File: src/rtl/uart_tx_arbiter.sv
// Round-robin arbiter sharing one UART transmitter between NUM_REQ byte producers.
// Captures the winner's byte, pulses tx_start, then follows the Tx busy/done handshake.
module uart_tx_arbiter #(
    parameter int unsigned NUM_REQ      = 4,
    parameter int unsigned DATA_WIDTH   = 8,
    parameter int unsigned BUSY_TIMEOUT = 64
) (
    input  logic                          clk,
    input  logic                          reset,
    input  logic [NUM_REQ-1:0]            req_valid,
    input  logic [NUM_REQ*DATA_WIDTH-1:0] req_data,
    output logic [NUM_REQ-1:0]            req_ack,
    output logic [DATA_WIDTH-1:0]         tx_data,
    output logic                          tx_start,
    input  logic                          tx_busy,
    input  logic                          tx_done,
    output logic [$clog2(NUM_REQ)-1:0]    grant_id,
    output logic                          arb_busy,
    output logic                          timeout_err
);

    localparam int unsigned IDW  = $clog2(NUM_REQ);
    localparam int unsigned CNTW = ($clog2(BUSY_TIMEOUT) > 0) ? $clog2(BUSY_TIMEOUT) : 1;
    localparam logic [CNTW-1:0] CNT_LAST = CNTW'(BUSY_TIMEOUT - 1);
    localparam logic [IDW-1:0]  LAST_ID  = IDW'(NUM_REQ - 1);

    typedef enum logic [1:0] {
        IDLE,
        WAIT_BUSY,
        WAIT_DONE
    } state_e;

    state_e                  state_q, state_d;
    logic [IDW-1:0]          rr_ptr_q, rr_ptr_d;
    logic [CNTW-1:0]         cnt_q, cnt_d;
    logic [DATA_WIDTH-1:0]   tx_data_q, tx_data_d;
    logic [IDW-1:0]          grant_q, grant_d;
    logic [NUM_REQ-1:0]      ack_q, ack_d;
    logic                    start_q, start_d;
    logic                    abusy_q, abusy_d;
    logic                    terr_q, terr_d;

    logic                    win_found;
    logic [IDW-1:0]          win_id;
    logic [DATA_WIDTH-1:0]   win_data;

    // Search upward from rr_ptr with explicit wrap so non-power-of-two counts never overflow.
    always_comb begin
        int unsigned idx;
        logic [IDW-1:0] cand;
        idx       = 0;
        cand      = '0;
        win_found = 1'b0;
        win_id    = '0;
        for (int unsigned off = 0; off < NUM_REQ; off++) begin
            idx = 32'(rr_ptr_q) + off;
            if (idx >= NUM_REQ) begin
                idx = idx - NUM_REQ;
            end
            cand = IDW'(idx);
            if (!win_found && req_valid[cand]) begin
                win_found = 1'b1;
                win_id    = cand;
            end
        end
        win_data = req_data[32'(win_id)*DATA_WIDTH +: DATA_WIDTH];
    end

    always_comb begin
        state_d   = state_q;
        rr_ptr_d  = rr_ptr_q;
        cnt_d     = cnt_q;
        tx_data_d = tx_data_q;
        grant_d   = grant_q;
        ack_d     = '0;
        start_d   = 1'b0;
        terr_d    = 1'b0;

        case (state_q)
            IDLE: begin
                if (win_found) begin
                    tx_data_d = win_data;
                    grant_d   = win_id;
                    ack_d     = {{(NUM_REQ-1){1'b0}}, 1'b1} << win_id;
                    start_d   = 1'b1;
                    rr_ptr_d  = (win_id == LAST_ID) ? '0 : win_id + 1'b1;
                    cnt_d     = '0;
                    state_d   = WAIT_BUSY;
                end
            end
            WAIT_BUSY: begin
                // A done pulse wins over busy so a very short frame still completes.
                if (tx_done) begin
                    state_d = IDLE;
                end else if (tx_busy) begin
                    state_d = WAIT_DONE;
                end else if (cnt_q == CNT_LAST) begin
                    terr_d  = 1'b1;
                    state_d = IDLE;
                end else begin
                    cnt_d = cnt_q + 1'b1;
                end
            end
            WAIT_DONE: begin
                if (tx_done) begin
                    state_d = IDLE;
                end
            end
            default: begin
                state_d = IDLE;
            end
        endcase

        abusy_d = (state_d != IDLE);
    end

    always_ff @(posedge clk) begin
        if (reset) begin
            state_q   <= IDLE;
            rr_ptr_q  <= '0;
            cnt_q     <= '0;
            tx_data_q <= '0;
            grant_q   <= '0;
            ack_q     <= '0;
            start_q   <= 1'b0;
            abusy_q   <= 1'b0;
            terr_q    <= 1'b0;
        end else begin
            state_q   <= state_d;
            rr_ptr_q  <= rr_ptr_d;
            cnt_q     <= cnt_d;
            tx_data_q <= tx_data_d;
            grant_q   <= grant_d;
            ack_q     <= ack_d;
            start_q   <= start_d;
            abusy_q   <= abusy_d;
            terr_q    <= terr_d;
        end
    end

    assign req_ack     = ack_q;
    assign tx_data     = tx_data_q;
    assign tx_start    = start_q;
    assign grant_id    = grant_q;
    assign arb_busy    = abusy_q;
    assign timeout_err = terr_q;

endmodule

File: config.mk
export PLATFORM = asap7
export DESIGN_NAME = uart_tx_arbiter
export DESIGN_NICKNAME = d
export VERILOG_FILES = /design/src/rtl/uart_tx_arbiter.sv
export SDC_FILE = /design/constraint.sdc
export NUM_CORES = 1
export LEC_CHECK = 0
export BUFFER_PORTS_ARGS = -buffer_cell BUFx2_ASAP7_75t_R
export CORE_ASPECT_RATIO = 1.1
export CORE_MARGIN = 2
export CORE_UTILIZATION = 41
export CORNER = BC
export CTS_CLUSTER_SIZE = 20
export DETAILED_ROUTE_END_ITERATION = 10
export PLACE_DENSITY = 0.68
export SLEW_MARGIN = 20
export SYNTH_ARGS = -nofsm -noshare
export SYNTH_HDL_FRONTEND = slang
export SYNTH_SLANG_ARGS = --single-unit
File: constraint.sdc
# times in ps, capacitances in fF
create_clock -name clk -period 420 [get_ports clk]
set_clock_uncertainty 10 [all_clocks]
set_input_delay 84 -clock clk [delete_from_list [all_inputs] [get_ports clk]]
set_output_delay 84 -clock clk [all_outputs]
set_load 1 [all_outputs]
==> impl_metrics.toml <==
[clock_tree]
post_cts_resized = 0
cts_tree = "done"
postCtsHoldBufs = 0
clock_sinks = 27
cts_buffers = 3
clkLatencyLatePin_ps = 37
clockBufferDepth = 2
root_buffer = "BUFx2"
post-cts-setup-buffer-count = 0
cts_max_level = 1
clkTransAtPathRegs_ps = 32

[floorplan]
initial_core_util_pct = 43.2
die_y_um = 11.6
fp.dieW_um = 10.9
floorplan.die_area_um2 = 127
num_io_pins = 57
core.rowCount = 27
core-area_um2 = 50.0

[worst_setup_path]
cp.required_ps = 437
startpoint_type = "input pin"
criticalPathCategory = "input pin to flip-flop"
crit_arrival_ps = 242
crit_path_max_fanout = 15
cp-end-kind = "flip-flop"
slowest_delay_ps = 47
path_delay_family = "simple AND/OR/NAND/NOR gates"
crit_buf_inv = 1
path_cells = "BUFx2 > OR4x1 > NAND3x1 > OAI21x1 > AO21x1 > AOI21x1"
slowest_stage = "NAND3x1"

[route]
route.detailed.drc = 0
wl_m4_um = 50
vias_per_cell = 5.90
routedWlPerCell_um = 1.68
vias = 1653
m3_length_um = 203
firstDrtPassIters = 4
detail_route.wirelength_um = 471
drt_iter0_drc = 46
wirelength_m2_um = 188
ant_nets = 0

[power]
power_density_nw_per_um2 = 8990
peakVddDrop_mv = 1.80
p_leak_nw = 15.2

[synth]
synth.yosys.seq_area_share_pct = 36.4
syn_avg_cell_area_um2 = 0.124
ys_seq_elements = 27
yosys.area_share.simple_pct = 25.8
syn-cell-area_um2 = 21.6
synth-main-ff-cell = "DFFHQNx1"
synth-compound-area-share_pct = 26.7
syn_inst = 174
synth_fa_ha_area_share_pct = 0
synth_cell_type_count = 30
synth-warning-count = 1
synth_comb_area_leader = "compound AO/OA/AOI/OAI gates"
async_reset_ff_share_pct = 0
synth-xor-area-share_pct = 1.48
synth_fp_nets = 214

[sta]
tns_ps = 0
post-route-min-period_ps = 225
min_period_over_period_pct = 53.6
slew_violations = 0
clock.fmax_mhz = 4440
hold_viol_final = 0
setup_viol = 0
max_slew.worst_pin.slew_ps = 88.6
rsz0062_at_grt = "false"
fin_ws_ps = 195
relSlewSlack_pct = 72.3

[grt]
grt_pass1_wl_um = 742
grt_overflow = 0
grt_max_degree = 21
grt_usage_pct = 4.37
grt_pass1_vias = 1519

[layout]
finish.instance_area_um2 = 26.9
layout-drive-gt1-share_pct = 45.6
nets = 267
final_util_pct = 53.8
syn_to_final_growth_pct = 24.4
antennaDiodeCount = 0

[placement]
io_buffer_count = 56
dpl_cell_area_um2 = 26.6
pre_cts_ws_ps = 150
place_hpwl_um = 392
gp_congestion = 0.520

[outcome]
status = "completed"

[flow_run]
drv_cap = 0

[min_path]
hp-class = "flip-flop to flip-flop"
## cell type report
type / instances / area (um^2)
Clock buffer: 4 / 0.292
Timing Repair Buffer: 56 / 4.08
Inverter: 32 / 1.40
Fill cell: 292 / 23.1
Tap cell: 54 / 1.57
Multi-Input combinational cell: 107 / 11.7
Sequential cell: 27 / 7.87
## final timing paths
path	start	to	slack [ps]	cells after the start
max	req_valid[0]	cnt_q[4]	195	6
min	cnt_q[3]	cnt_q[3]	35	1
max reg2reg	rr_ptr_q[1]	tx_data[5]	199	5
min reg2reg	cnt_q[3]	cnt_q[3]	35	1
## placed cells by master, fill, tap and decap left out, types with 2 or more instances in the layout
cell type / n
OA211x2: 5
AND2x2: 20
OR3x1: 4
NAND2x1: 5
OA21x2: 3
AO22x1: 16
AND3x1: 15
AO221x2: 8
AOI21x1: 2
NOR2x1: 2
OR4x1: 5
AO21x1: 6
BUFx2: 60
OR2x2: 3
DFFHQNx1: 27
OAI21x1: 2
INVx1: 32
## layer usage
layer	vias up	part of all wire (%)	global-route usage (%)
M1	709	-	-
M2	833	40	9.19
M3	81	43	7.98
M4	30	11	2.36
M5	0	6.2	1.90
M6	0	0	0
M7	-	0	0
## state kept, by name (all words and copies together), names as in the netlist
signal and cells:
grant_id 2, tx_start 1, arb_busy 1, rr_ptr_q 2
cnt_q 6, tx_data 8, timeout_err 1, req_ack 4
state_q 2
## synthesized netlist by cell type (2+ instances only)
cell type / number / share of area, %
AND3x1: 15 / 6.1
OAI21x1: 2 / 1.1
NOR2x1: 2 / 0.81
OA211x2: 5 / 2.7
AO221x2: 8 / 5.9
DFFHQNx1: 27 / 36
OR3x1: 4 / 1.6
OR4x1: 5 / 2.4
BUFx2: 6 / 2.0
INVx1: 32 / 6.5
OA21x2: 3 / 1.4
AO22x1: 16 / 9.7
AOI21x1: 2 / 1.1
AND2x2: 20 / 8.1
AO21x1: 6 / 2.4
NAND2x1: 5 / 2.0
OR2x2: 3 / 1.2
## stage by stage
stage / instances / hold slack, ps / power, mW
final: 280 / 34.6 / 0.242
after detailed placement: 276 / 32.9 / 0.205
after global routing: 280 / 36.3 / 0.250
after CTS: 280 / 34.9 / 0.243
after global placement: 276 / 31.5 / 0.205
after floorplan: 174 / 29.7 / 0.185
## cell families (layout without fill, tap and decap cells)
group | count (synthesis) | count (layout)
flops | 27 | 27
compound gates | 45 | 45
buf+inv | 40 | 92
simple gates | 60 | 60
xor+xnor | 2 | 2
## where the power goes
group	total [mW]	leakage [nW]	switching [mW]	internal, mW
Combinational	0.0832	10.6	0.0386	0.0445
Sequential	0.118	4.38	0.00528	0.112
Clock	0.0410	0.174	0.0281	0.0128
Total	0.242	15.2	0.0720	0.170
Power figures use the tool's default switching activity.
